File: src/rtl/dmem_arbiter.sv
`default_nettype none
// ============================================================================
// Module   : dmem_arbiter
// Brief    : Two-port arbiter and sequencer for the processor data memory.
//            Round-robin on simultaneous requests when DMEM_ARB_RR_EN is
//            defined, otherwise fixed priority with port 0 winning.
// Revision : 1.0 - initial release
// ============================================================================
module dmem_arbiter #(
    parameter int DEPTH = 1024,
    parameter int AW    = 32,
    parameter int DW    = 32
) (
    input  logic              clk,
    input  logic              reset,
    input  logic [1:0]        req_valid_i,
    output logic [1:0]        req_ready_o,
    input  logic [1:0]        req_we_i,
    input  logic [2*AW-1:0]   req_addr_i,
    input  logic [2*DW-1:0]   req_wdata_i,
    output logic [1:0]        rsp_valid_o,
    output logic [DW-1:0]     rsp_rdata_o,
    output logic              rsp_err_o,
    output logic [AW-1:0]     mem_address_o,
    output logic [DW-1:0]     mem_write_data_o,
    output logic              mem_write_enable_o,
    output logic              mem_read_enable_o,
    input  logic [DW-1:0]     mem_read_data_i
);

    localparam logic [1:0]    c_st_idle    = 2'd0;
    localparam logic [1:0]    c_st_issue   = 2'd1;
    localparam logic [1:0]    c_st_capture = 2'd2;
    localparam logic [AW-1:0] c_depth      = AW'(DEPTH);

    logic [1:0]    r_state;
    logic [1:0]    w_state_nxt;
    logic          r_port;
    logic          r_we;
    logic          r_oor;
    logic [AW-1:0] r_addr;
    logic [DW-1:0] r_wdata;
    logic          r_mem_re;
    logic          r_mem_we;
    logic [1:0]    r_rsp_valid;
    logic          r_rsp_err;

    logic          w_grant;
    logic          w_handshake;
    logic          w_sel_we;
    logic [AW-1:0] w_sel_addr;
    logic [DW-1:0] w_sel_wdata;
    logic          w_sel_in_range;
    logic          w_mem_re_nxt;
    logic          w_mem_we_nxt;
    logic [1:0]    w_rsp_valid_nxt;
    logic          w_rsp_err_nxt;

`ifdef DMEM_ARB_RR_EN
    // Pointer holds the port granted last; reset to port 1 so port 0 wins first.
    logic r_last;

    always_ff @(posedge clk) begin
        if (reset) begin
            r_last <= 1'b1;
        end else if (w_handshake) begin
            r_last <= w_grant;
        end
    end

    always_comb begin
        w_grant = ~req_valid_i[0];
        if (req_valid_i == 2'b11) begin
            w_grant = ~r_last;
        end
    end
`else
    always_comb begin
        w_grant = ~req_valid_i[0];
    end
`endif

    assign w_sel_we       = w_grant ? req_we_i[1] : req_we_i[0];
    assign w_sel_addr     = w_grant ? req_addr_i[2*AW-1:AW] : req_addr_i[AW-1:0];
    assign w_sel_wdata    = w_grant ? req_wdata_i[2*DW-1:DW] : req_wdata_i[DW-1:0];
    assign w_sel_in_range = (w_sel_addr < c_depth);
    assign w_handshake    = |req_ready_o;

    // State register plus all registered outputs and the latched request.
    always_ff @(posedge clk) begin
        if (reset) begin
            r_state     <= c_st_idle;
            r_port      <= 1'b0;
            r_we        <= 1'b0;
            r_oor       <= 1'b0;
            r_addr      <= '0;
            r_wdata     <= '0;
            r_mem_re    <= 1'b0;
            r_mem_we    <= 1'b0;
            r_rsp_valid <= 2'b00;
            r_rsp_err   <= 1'b0;
        end else begin
            r_state     <= w_state_nxt;
            r_mem_re    <= w_mem_re_nxt;
            r_mem_we    <= w_mem_we_nxt;
            r_rsp_valid <= w_rsp_valid_nxt;
            r_rsp_err   <= w_rsp_err_nxt;
            if (w_handshake) begin
                r_port  <= w_grant;
                r_we    <= w_sel_we;
                r_oor   <= ~w_sel_in_range;
                r_addr  <= w_sel_addr;
                r_wdata <= w_sel_wdata;
            end
        end
    end

    always_comb begin
        w_state_nxt = c_st_idle;
        case (r_state)
            c_st_idle:    w_state_nxt = w_handshake ? c_st_issue : c_st_idle;
            c_st_issue:   w_state_nxt = c_st_capture;
            c_st_capture: w_state_nxt = c_st_idle;
            default:      w_state_nxt = c_st_idle;
        endcase
    end

    always_comb begin
        req_ready_o     = 2'b00;
        w_mem_re_nxt    = 1'b0;
        w_mem_we_nxt    = 1'b0;
        w_rsp_valid_nxt = 2'b00;
        w_rsp_err_nxt   = 1'b0;
        if ((r_state == c_st_idle) && !reset) begin
            req_ready_o = (w_grant ? 2'b10 : 2'b01) & req_valid_i;
        end
        if (w_handshake) begin
            w_mem_re_nxt = ~w_sel_we & w_sel_in_range;
            w_mem_we_nxt =  w_sel_we & w_sel_in_range;
        end
        if (r_state == c_st_issue) begin
            w_rsp_valid_nxt = r_port ? 2'b10 : 2'b01;
            w_rsp_err_nxt   = r_oor;
        end
    end

    // Memory data is valid the cycle after the read pulse, i.e. during CAPTURE.
    assign rsp_rdata_o        = ((r_rsp_valid != 2'b00) && !r_we && !r_oor) ? mem_read_data_i : '0;
    assign rsp_valid_o        = r_rsp_valid;
    assign rsp_err_o          = r_rsp_err;
    assign mem_address_o      = r_addr;
    assign mem_write_data_o   = r_wdata;
    assign mem_read_enable_o  = r_mem_re;
    assign mem_write_enable_o = r_mem_we;

endmodule
`default_nettype wire
File: config.mk
export PLATFORM = asap7
export DESIGN_NAME = dmem_arbiter
export DESIGN_NICKNAME = d
export VERILOG_FILES = /design/src/rtl/dmem_arbiter.sv
export SDC_FILE = /design/constraint.sdc
export NUM_CORES = 1
export LEC_CHECK = 0
export ABC_AREA = 1
export BUFFER_PORTS_ARGS = -buffer_cell BUFx2_ASAP7_75t_R
export CAP_MARGIN = 20
export CORE_MARGIN = 1
export CORE_UTILIZATION = 42
export CORNER = TC
export DETAILED_ROUTE_END_ITERATION = 7
export PLACE_DENSITY = 0.75
export SLEW_MARGIN = 20
export SYNTH_ARGS = -nofsm -noshare
export SYNTH_HDL_FRONTEND = slang
export SYNTH_SLANG_ARGS = --single-unit
File: constraint.sdc
# times in ps, capacitances in fF
create_clock -name clk -period 690 [get_ports clk]
set_input_delay 34.5 -clock clk [delete_from_list [all_inputs] [get_ports clk]]
set_output_delay 34.5 -clock clk [all_outputs]
set_load 5 [all_outputs]
# == After elaboration in Yosys (flattened, before gate mapping) ==
# Cells that the tools add are included.
# word_totals
reg_bits,74
word_cells,40
out_inout_bits,103
# op_classes
n_eq_ne,1
bitwise,8
n_lt_le_gt_ge,1
reduce_logical,11
mux,9
# op_table
cell,n
32-bit 2-to-1 mux,3
32-bit by 11-bit less-than comparator with 1-bit output (second input constant),1
2-bit 2-to-1 mux,3
2-bit OR reduction,3
1-bit inverter,5
2-bit case mux with 2 select lines,1
1-bit logical AND,3
1-bit zero test,3
1-bit bitwise AND,2
2-bit bitwise AND,1
2-bit by 1-bit == test with 1-bit output (second input constant),1
2-bit zero test,1
1-bit 2-to-1 mux,2
2-bit nonzero test,1

# == Longest topological paths before layout ==
# Gate-level depths: netlist of the first run.
# logic_depth
ltp_word,6
depth_mapped,9
depth_no_buf,8

# == Least setup slack after synthesis of the first run ==
# OpenSTA, ideal clock, no wires.
# synth_timing
path_kind,reg2reg
start,reg r_state[1]
end,"reg r_addr[17], in the netlist mem_address_o[17]"
required_ps,669.3
path_slack_ps,464.6
setup_ps,20.7
n_path_buf,2
t_arrival_ps,204.7
stages_incl_launch_ff,8
period_less_slack_ps,225.4
cell_sequence,DFFHQNx1 -> INVx1 -> OR3x1 -> AOI21x1 -> INVx2 -> BUFx6f -> BUFx6f -> AOI21x1
# synth_via
elab_chain_cells,4
# synth_rtl
item,line,source
start: declaration,36,logic [1:0] r_state;
start signal: assignment,92,r_state <= c_st_idle;
start signal: assignment,103,r_state <= w_state_nxt;
2-bit zero test,134,if ((r_state == c_st_idle) && !reset) begin
1-bit logical AND,134,
2-bit 2-to-1 mux,134,
2-bit OR reduction,87,assign w_handshake = |req_ready_o;
end signal: assignment,112,r_addr <= w_sel_addr;
end: declaration,41,logic [AW-1:0] r_addr;
# No other way between the ends.
# A chain may end at the register's enable or synchronous reset.

# == Worst setup path in the final report of the first run ==
# layout_timing
start,reg r_state[1]
end,"reg r_wdata[30], in the netlist mem_write_data_o[30]"
# layout_via
elab_chain_cells,4
# layout_rtl
item,line,source
2-bit zero test,134,
1-bit logical AND,134,
2-bit 2-to-1 mux,134,
2-bit OR reduction,87,
end signal: assignment,113,r_wdata <= w_sel_wdata;
end: declaration,42,logic [DW-1:0] r_wdata;
# No other way between the ends.

==> results of run 1 <==
[cell type report]
cell class	instances	area, um2	area share, %
Inverter	104	4.593	5.455
Tap cell	90	2.624	3.117
Timing Repair Buffer	274	20.41	24.24
Clock buffer	15	1.895	2.251
Sequential cell	74	21.58	25.63
Multi-Input combinational cell	350	33.10	39.31
[worst paths after layout]
| check | end | slack, ps |
|---|---|---|
| setup reg to reg | mem_write_data_o[30]$_SDFFE_PP0P_ | 363 |
| setup / recovery | mem_write_data_o[30]$_SDFFE_PP0P_ | 363 |
| hold reg to reg | mem_address_o[20]$_SDFFE_PP0P_ | 52 |
| hold / removal | mem_write_data_o[12]$_SDFFE_PP0P_ | 10 |
[kinds of logic (layout without fill, tap and decap cells)]
kind of cell,after synthesis,after routing,share of synthesized area [%]
buf+inv,143,393,13.19
flops,74,74,34.26
simple gates,167,167,23.68
compound gates,183,183,28.87
[power groups by stage]
stage	combinational, mW	sequential (mW)	clock (mW)
floorplan	0.0875	0.151	0
global placement	0.117	0.151	0
detailed placement	0.120	0.151	0
CTS	0.120	0.146	0.0934
global route	0.124	0.147	0.0979
finish	0.119	0.146	0.0922
[worst reg2reg max path, stage delays in order (launching register included)]
cell      delay, ps
DFFHQNx1         57
INVx1            14
OR3x1            36
AOI21x1          21
BUFx3            70
OA21x2           96
OA21x2           22
[sequential cells by signal (all words and copies together), names as in the netlist, 2 cells and up]
| register | flops |
|---|---|
| mem_write_data_o | 32 |
| r_state | 2 |
| rsp_valid_o | 2 |
| mem_address_o | 32 |
[metal layers]
layer	vias to the layer above	part of all wire (%)
M1	2246	-
M2	2592	34
M3	362	43
M4	110	17
M5	0	5.8
M6	0	0
M7	-	0
[cells in the final DEF (no fill, tap or decap), types with 4 or more instances in the layout]
| cell | n |
|---|---|
| AND2x2 | 92 |
| AO21x1 | 62 |
| AOI21x1 | 21 |
| BUFx2 | 269 |
| BUFx4 | 9 |
| BUFx4f | 4 |
| DFFHQNx1 | 74 |
| INVx1 | 101 |
| NAND2x1 | 33 |
| NOR2x1 | 34 |
| OA21x2 | 93 |
| OAI21x1 | 5 |
==> metrics.cfg, run 1 <==
[placed_design]
dpl.hpwl_mm = 1.247
numPortBuffers = 268
pre_cts_slack_ps = 335.2
placed_cell_area_um2 = 82.30
finalWeightedCongestion = 0.5782
dp.cells = 892

[worst_setup_path]
path_max_fanout = 68
max_stage_delay_ps = 70
cp.arrival_ps = 377
critPathKind = reg -> reg
cp.required_ps = 740
cp_slowest_cell = BUFx3
crit_path_start_kind = flop
cp-end-kind = flop
path_buf_inv = 2
crit_chain = INVx1 -> OR3x1 -> AOI21x1 -> BUFx3 -> OA21x2 -> OA21x2
reg2reg_from = r_state[1]$_SDFF_PP0_
crit_family = compound AO/OA/AOI/OAI gates
cpMostUsedCell = OA21x2
ff2ff_path_depth = 6
cp.depth = 6
critPathLaunch = r_state[1]$_SDFF_PP0_

[global_routing]
grt_use_m3_pct = 17.56
use_m2_pct = 18.43
gr-total-overflow = 0
grt_pass1_wl_mm = 2.411
grtUsagem4_pct = 5.771
busiest_layer = M2
grt_util_all_layers_pct = 9.189
grt_max_degree = 84
grt_pass1_vias = 5460

[yosys]
yosysWarningCount = 1
synth_top_area_cell = DFFHQNx1
ys_ff_latch = 74
synth.avg_cell_area_um2 = 0.1111
yosys_most_used_dff = DFFHQNx1
postSynthCellCount = 567
async_flop_share_pct = 0
mappedNetlistArea_um2 = 62.99
synthMostInstantiatedCell = INVx1
synth.area.top_cells = DFFHQNx1 34%, OA21x2 15%, AND2x2 13%, AO21x1 8.6%, INVx1 7.0%
yosysTopAreaCellShare_pct = 34.26
ys_seq_area_share_pct = 34.26
yosysUniqueCellTypes = 20
synth_fp_nets = 733
synth_commonest_cells = 101 x INVx1, 93 x OA21x2, 92 x AND2x2

[power_and_ir_drop]
cellPowerDensity_mw_per_mm2 = 4241
p_leak_nw = 77.94
max-vdd-ir-drop_uv = 1288
p_switching_uw = 110.1
totalPowerFinal_uw = 357.1
combPwrFrac_pct = 33.3
p_clk_share_pct = 25.8
switching_share_pct = 30.84
internal_power_uw = 246.9
seqPwrFrac_pct = 40.9

[routing]
drt-m2-wl_um = 524
drc = 0
route.m4.wl_um = 263
ant_nets = 0
wl_m3_um = 660
dr.pass1.iters = 3
wirelength_mm = 1.538
wl_per_cell_um = 1.696
num_vias = 5310
avgViaCountPerCell = 5.854
initialDrtViolationCount = 114

[timing]
fmax_mhz = 3059
skew_ps = 3.381
drv_slew = 0
rsz0062_at_grt = no
period_needed_ps = 326.9
fin_setup_tns_ps = 0
tightestPinTransition_ps = 216.5
fin_ws_ps = 363.1
holdWs_ps = 10.49
hold_violations = 0
slew_headroom_pct = 32.33
setup_viol = 0
fin_crit_sh_pct = 47.38

[cts]
clkLatencyLatePin_ps = 61
cts_setup_buffers = 0
cts_resized = 0
numCtsBuffers = 9
cts_buffer_depth = 2
clock-sinks = 74
root_buffer = BUFx4
cts_tree = built
cts.clk_slew.worst_paths_ps = 23
htreeDepth = 3
postCtsHoldBufs = 0

[floorplanning]
initial_core_util_pct = 42.48
die_w_um = 14.25
fp.dieArea_um2 = 202.9
ioPinCount = 269
core_area_um2 = 148.3
die_h_um = 14.25
rows = 45

[layout]
syn_to_final_growth_pct = 33.68
final_area_um2 = 84.20
finalNetCount = 979
final_util_pct = 56.78
num-fill-cells = 823
fin_cells = 907
drive_gt1_share_pct = 58.63
diodes = 0

[min_path]
hp-class = in -> reg
worstHoldStart = req_wdata_i[44]
min_path_cells = 3

[outcome]
status = finished clean

[run]
max_cap_violations = 0

Note: power is estimated with default switching activity, not from simulation.
==> inputs of run 2 (changes only) <==
--- a/config.mk
+++ b/config.mk
@@ -5,14 +5,14 @@
 export SDC_FILE = /design/constraint.sdc
 export NUM_CORES = 1
 export LEC_CHECK = 0
-export ABC_AREA = 1
+export ABC_AREA = 0
 export BUFFER_PORTS_ARGS = -buffer_cell BUFx2_ASAP7_75t_R
 export CAP_MARGIN = 20
 export CORE_MARGIN = 1
 export CORE_UTILIZATION = 42
 export CORNER = TC
 export DETAILED_ROUTE_END_ITERATION = 7
-export PLACE_DENSITY = 0.75
+export PLACE_DENSITY = 0.79
 export SLEW_MARGIN = 20
 export SYNTH_ARGS = -nofsm -noshare
 export SYNTH_HDL_FRONTEND = slang
==> constraint.sdc (replaced) <==
# times in ps, capacitances in fF
create_clock -name clk -period 300 [get_ports clk]
set_input_delay 15 -clock clk [delete_from_list [all_inputs] [get_ports clk]]
set_output_delay 15 -clock clk [all_outputs]
set_load 5 [all_outputs]
==> run 2 against run 1 <==
  * Clock skew increased by 0.68 ps
  * Core utilization is 5.9 points higher
  * Area after synthesis fell by 5.3%
  * Setup slack worse by 340 ps
  * Clock power grew to 3.0 times the previous value
  * Global-route usage increased by 1.1 points
==> metrics.cfg, run 2 <==
[worst_setup_path]
crit_path_start_kind = flop
cp-end-kind = output pin
critPathCapture = rsp_rdata_o[0]
critPathLaunch = r_oor$_SDFFE_PP0P_
r2r-end = mem_write_data_o[20]$_SDFFE_PP0P_
ff2ff_path_depth = 5  ; -1
reg2reg_from = r_state[0]$_SDFF_PP0_
critPathKind = reg -> out
cp.required_ps = 285  ; -455 ps
path_max_fanout = 16  ; -76%
r2r_slack_ps = 29  ; -334 ps
cp.arrival_ps = 267  ; -110 ps

[cts]
numCtsBuffers = 9  ; unchanged
clock-sinks = 74  ; unchanged
cts.clk_slew.worst_paths_ps = 24  ; about the same
cts_resized = 0  ; unchanged
htreeDepth = 3  ; unchanged
clkLatencyLatePin_ps = 62  ; about the same
cts_tree = built
cts_buffer_depth = 2  ; unchanged
cts_setup_buffers = 0  ; unchanged
root_buffer = BUFx4

[floorplanning]
rows = 43  ; -4.4%
ioPinCount = 269  ; unchanged
fp.dieArea_um2 = 193.6  ; -4.6%
initial_core_util_pct = 43.22  ; +0.75 points
die_h_um = 13.91  ; -2.3%
core_area_um2 = 137.9  ; -7.0%
die_w_um = 13.91  ; -2.3%

[routing]
initialDrtViolationCount = 106  ; -7.0%
wirelength_mm = 1.702  ; +11%
drc = 0  ; unchanged
avgViaCountPerCell = 6.202  ; +5.9%
dr.pass1.iters = 3  ; unchanged
num_vias = 5693  ; +7.2%
wl_per_cell_um = 1.854  ; +9.3%
ant_nets = 0  ; unchanged

[power_and_ir_drop]
combPwrFrac_pct = 30.7  ; -2.6 points
cellPowerDensity_mw_per_mm2 = 10320  ; +140%
p_leak_nw = 79.76  ; +2.3%
switching_share_pct = 29.23  ; -1.6 points
max-vdd-ir-drop_uv = 4383  ; +240%
totalPowerFinal_uw = 892.0  ; +150%
seqPwrFrac_pct = 38.6  ; -2.3 points
p_clk_share_pct = 30.7  ; +4.9 points
internal_power_uw = 631.2  ; +160%
p_switching_uw = 260.8  ; +140%

[outcome]
status = finished clean

[layout]
finalNetCount = 993  ; +1.4%
drive_gt1_share_pct = 62.74  ; +4.1 points
diodes = 0  ; unchanged
final_cell_mix = 329 x BUFx2, 96 x AND2x2, 78 x INVx1
syn_to_final_growth_pct = 45.02
layout_commonest_cell = BUFx2

[yosys]
yosysWarningCount = 1  ; unchanged
postSynthCellCount = 518  ; -8.6%
synth_commonest_cells = 96 x AND2x2, 78 x INVx1, 74 x DFFHQNx1
yosys_most_used_dff = DFFHQNx1
mappedNetlistArea_um2 = 59.62  ; -5.3%
synth_fp_nets = 684  ; -6.7%
yosysTopAreaCellShare_pct = 36.19  ; +1.9 points
synthMostInstantiatedCell = AND2x2
yosysUniqueCellTypes = 25  ; +25%
synth_top_area_cell = DFFHQNx1
ys_ff_latch = 74  ; unchanged
ys_seq_area_share_pct = 36.19  ; +1.9 points
synth.area.top_cells = DFFHQNx1 36%, AND2x2 14%, OA211x2 13%, NAND2x1 9.5%, AO21x1 9.1%
synth.avg_cell_area_um2 = 0.1151  ; +3.6%
async_flop_share_pct = 0  ; unchanged

[global_routing]
grt_pass1_vias = 5547  ; +1.6%
grt_util_all_layers_pct = 10.29  ; +1.1 points
grt_pass1_wl_mm = 2.612  ; +8.3%
gr-total-overflow = 0  ; unchanged
grt_max_degree = 66  ; -21%

[timing]
skew_ps = 4.058  ; +0.6771 ps
setup_viol = 0  ; unchanged
slew_headroom_pct = 51.91  ; +20 points
fin_crit_sh_pct = 93.96
tightestPinTransition_ps = 153.9  ; -62.65 ps
drv_slew = 0  ; unchanged
fmax_mhz = 3548
period_needed_ps = 281.9
hold_violations = 0  ; unchanged
fin_setup_tns_ps = 0  ; unchanged
rsz0062_at_grt = no

[placed_design]
finalWeightedCongestion = 0.6861  ; +19%
dpl.hpwl_mm = 1.271  ; +1.9%
numPortBuffers = 268  ; unchanged

[run]
max_cap_violations = 0  ; unchanged

[min_path]
hp-class = in -> reg

[run 2: metrics by stage]
stage / utilization, % / instances / setup WS, ps / hold slack [ps] / instance area [um2]
global route: 62.69 / 918 / 9.420 / 0.3039 / 86.46
detailed placement: 57.55 / 841 / 43.70 / 42.78 / 79.37
finish: 62.69 / 918 / 18.13 / 3.061 / 86.46
global placement: 57.55 / 841 / 46.87 / 42.97 / 79.37
floorplan: - / 518 / 80.26 / 27.43 / 59.62
CTS: 61.70 / 900 / 0.4918 / 0.06399 / 85.10
[run 2: worst min-delay path by stage]
stage,from,endpoint,slack [ps],depth (start not counted)
after floorplan,reset,mem_address_o[27]$_SDFFE_PP0P_,27,2
after global placement,reset,mem_address_o[27]$_SDFFE_PP0P_,43,2
after detailed placement,reset,mem_address_o[28]$_SDFFE_PP0P_,43,2
after CTS,req_wdata_i[44],mem_write_data_o[12]$_SDFFE_PP0P_,0.06,3
after global routing,req_wdata_i[38],mem_write_data_o[6]$_SDFFE_PP0P_,0.3,3
final,req_wdata_i[53],mem_write_data_o[21]$_SDFFE_PP0P_,3,3
[run 2: repair_timing]
| item | 4_1_cts | 5_1_grt |
|---|---|---|
| endpoints found under the setup margin | 0 | 32 |
| endpoints found under the hold margin | 44 | 17 |
| hold buffers | 43 | 17 |
[run 2: layer usage]
layer | up-vias | global-route usage [%] | routed length (um)
M4 | 112 | 5.334 | 257
M6 | 0 | 0 | 0
M7 | - | 0 | 0
M1 | 2306 | - | -
M2 | 2817 | 22.02 | 615
M3 | 458 | 18.95 | 720
M5 | 0 | 4.473 | 109
[run 2: kinds of logic (layout without fill, tap and decap cells)]
kind of cell	Yosys count	count (layout)	synth area share (%)
flops	74	74	36.19
simple gates	185	185	27.61
compound gates	139	140	24.55
buf+inv	120	433	11.64
[run 2: critical path, stage by stage (launching register included)]
cell and delay, ps:
DFFHQNx1 71, OA211x2 69, AND2x2 33, BUFx2 27
[run 2: power groups by stage]
stage	clock, mW	combinational [mW]	sequential (mW)
floorplan	0	0.183	0.354
global placement	0	0.257	0.355
detailed placement	0	0.259	0.356
CTS	0.277	0.269	0.344
global route	0.284	0.286	0.346
finish	0.274	0.274	0.344
[run 2: cell type report]
class / count / area [um2]
Inverter: 80 / 3.572
Multi-Input combinational cell: 325 / 31.22
Timing Repair Buffer: 337 / 24.99
Tap cell: 86 / 2.508
Clock buffer: 16 / 2.595
Sequential cell: 74 / 21.58
Fill cell: 694 / 51.47
==> inputs of run 3 (changes only) <==
--- a/config.mk
+++ b/config.mk
@@ -8,10 +8,11 @@
 export ABC_AREA = 0
 export BUFFER_PORTS_ARGS = -buffer_cell BUFx2_ASAP7_75t_R
 export CAP_MARGIN = 20
-export CORE_MARGIN = 1
+export CORE_MARGIN = 2.5
 export CORE_UTILIZATION = 42
 export CORNER = TC
 export DETAILED_ROUTE_END_ITERATION = 7
+export GPL_ROUTABILITY_DRIVEN = 0
 export PLACE_DENSITY = 0.79
 export SLEW_MARGIN = 20
 export SYNTH_ARGS = -nofsm -noshare
==> run 3 against run 2 <==
  * Flip-flop and latch count did not move
  * Cell area rose by 0.20%
  * Critical path type unchanged
  * Largest cell class unchanged
  * Wire length rose by 24%
  * Power fell by 3.5%
==> metrics.cfg, run 3 (same netlist as run 2, synthesis figures left out) <==
[layout]
final_cell_mix = 333 x BUFx2, 96 x AND2x2, 78 x INVx1
finalNetCount = 999  ; +0.60%
diodes = 0  ; unchanged
layout_commonest_cell = BUFx2
syn_to_final_growth_pct = 45.32
drive_gt1_share_pct = 63.01  ; +0.27 points
final_util_pct = 63.10  ; +0.41 points
num-fill-cells = 684  ; -1.4%

[min_path]
min_delay_worst_endpoint = mem_address_o[10]$_SDFFE_PP0P_
hp-class = in -> reg
worstHoldStart = req_addr_i[42]
min_path_cells = 3  ; unchanged

[cts]
cts_buffer_depth = 2  ; unchanged
root_buffer = BUFx4
clkLatencyLatePin_ps = 62  ; about the same
htreeDepth = 3  ; unchanged
clock-sinks = 74  ; unchanged
cts.clk_slew.worst_paths_ps = 25  ; about the same
cts_tree = built
numCtsBuffers = 9  ; unchanged

[worst_setup_path]
critPathKind = reg -> out
path_max_fanout = 16  ; unchanged
reg2reg_from = r_state[0]$_SDFF_PP0_
cp.arrival_ps = 265  ; -2 ps
r2r-end = mem_write_data_o[13]$_SDFFE_PP0P_
cp.required_ps = 285  ; about the same
crit_path_start_kind = flop
ff2ff_path_depth = 5  ; unchanged
cp-end-kind = output pin
critPathLaunch = r_oor$_SDFFE_PP0P_
r2r_slack_ps = 33  ; +4 ps

[timing]
fin_ws_ps = 19.86  ; +1.731 ps
period_needed_ps = 280.1  ; -1.731 ps
hold_violations = 0  ; unchanged
fin_setup_tns_ps = 0  ; unchanged
setup_viol = 0  ; unchanged
slew_headroom_pct = 50.46  ; -1.4 points
skew_ps = 3.710  ; -0.3483 ps
drv_slew = 0  ; unchanged
fin_crit_sh_pct = 93.38  ; -0.58 points
fmax_mhz = 3570  ; +0.62%
tightestPinTransition_ps = 158.5  ; +4.637 ps
rsz0062_at_grt = no

[routing]
wirelength_mm = 2.106  ; +24%
ant_nets = 0  ; unchanged
avgViaCountPerCell = 6.289  ; +1.4%
num_vias = 5811  ; +2.1%
initialDrtViolationCount = 161  ; +52%
dr.pass1.iters = 4  ; +1
wl_per_cell_um = 2.279  ; +23%
drc = 0  ; unchanged

[placed_design]
pre_cts_slack_ps = 34.73  ; -8.978 ps
numPortBuffers = 268  ; unchanged
dpl.hpwl_mm = 1.707  ; +34%

[global_routing]
grt_util_all_layers_pct = 8.413  ; -1.9 points
grt_max_degree = 70  ; +6.1%
grt_pass1_wl_mm = 3.023  ; +16%
gr-total-overflow = 0  ; unchanged
grt_pass1_vias = 5586  ; +0.70%

[floorplanning]
ioPinCount = 269  ; unchanged
die_h_um = 16.91  ; +22%
rows = 43  ; unchanged
core_area_um2 = 137.3  ; -0.45%
fp.dieArea_um2 = 286.1  ; +48%
die_w_um = 16.91  ; +22%
initial_core_util_pct = 43.42  ; +0.20 points

[run]
max_cap_violations = 0  ; unchanged

[power_and_ir_drop]
p_leak_nw = 79.38  ; -0.48%
cellPowerDensity_mw_per_mm2 = 9939  ; -3.7%
totalPowerFinal_uw = 861.0  ; -3.5%
max-vdd-ir-drop_uv = 3586  ; -18%

[outcome]
status = finished clean

run 3: cell count changes in the layout (fill, tap and decap cells not counted), sizes merged:
cell / delta
CKINVDC: +1
INV: +2
BUF: +3
run 3: final cells by class:
class / count / area, um2 / area share (%)
multi-input cells: 325 / 31.22 / 36.03
repair buffers: 343 / 25.33 / 29.23
flip-flops and latches: 74 / 21.58 / 24.91
inverters: 80 / 3.572 / 4.123
well taps: 86 / 2.508 / 2.895
clock buffers: 13 / 1.968 / 2.272
clock inverters: 3 / 0.4666 / 0.5385
run 3: what timing repair did:
action / CTS / global route
setup buffers: 0 / 0
endpoints found under the setup margin: 0 / 32
hold endpoints to repair: 50 / 16
hold buffers: 49 / 16
gates resized for setup: 0 / 0
run 3: how the worst max path moves through the flow:
stage | end | cells past startpoint | slack (ps)
after floorplan | mem_read_enable_o$_SDFF_PP0_ | 6 | 80
after global placement | mem_address_o[21]$_SDFFE_PP0P_ | 7 | 41
after detailed placement | mem_address_o[24]$_SDFFE_PP0P_ | 7 | 35
after CTS | rsp_rdata_o[30] | 3 | 0.6
after global routing | rsp_rdata_o[24] | 3 | 11
final | rsp_rdata_o[30] | 3 | 20
run 3: worst max-delay path: stages (launching register included):
cell and delay (ps):
DFFHQNx1 70, OA211x2 67, AND2x2 34, BUFx2 28
run 3: routing by layer:
metal  part of all wire (%)  routed length [um]  vias to the layer above  GRT usage (%)
M6                        0                   0                        2              0
M3                       38                 795                      502          13.81
M7                        0                   0                        -              0
M5                      8.7                 184                        2          4.698
M1                        -                   -                     2318              -
M4                       19                 405                      135          7.568
M2                       34                 720                     2852          15.96
run 3: power breakdown:
group	leakage (nW)	internal (mW)	switching [mW]	total [mW]
Combinational	59.7	0.135	0.142	0.278
Clock	3.01	0.134	0.106	0.240
Sequential	16.6	0.326	0.0178	0.344
Total	79.4	0.595	0.266	0.861
run 3: stage by stage:
| stage | hold slack, ps | instance area (um2) | instances |
|---|---|---|---|
| after detailed placement | 42.16 | 79.34 | 842 |
| after CTS | 0.3724 | 85.35 | 907 |
| after global placement | 41.75 | 79.34 | 842 |
| final | 3.182 | 86.63 | 924 |
| after global routing | 0.2875 | 86.63 | 924 |
| after floorplan | 27.43 | 59.62 | 518 |
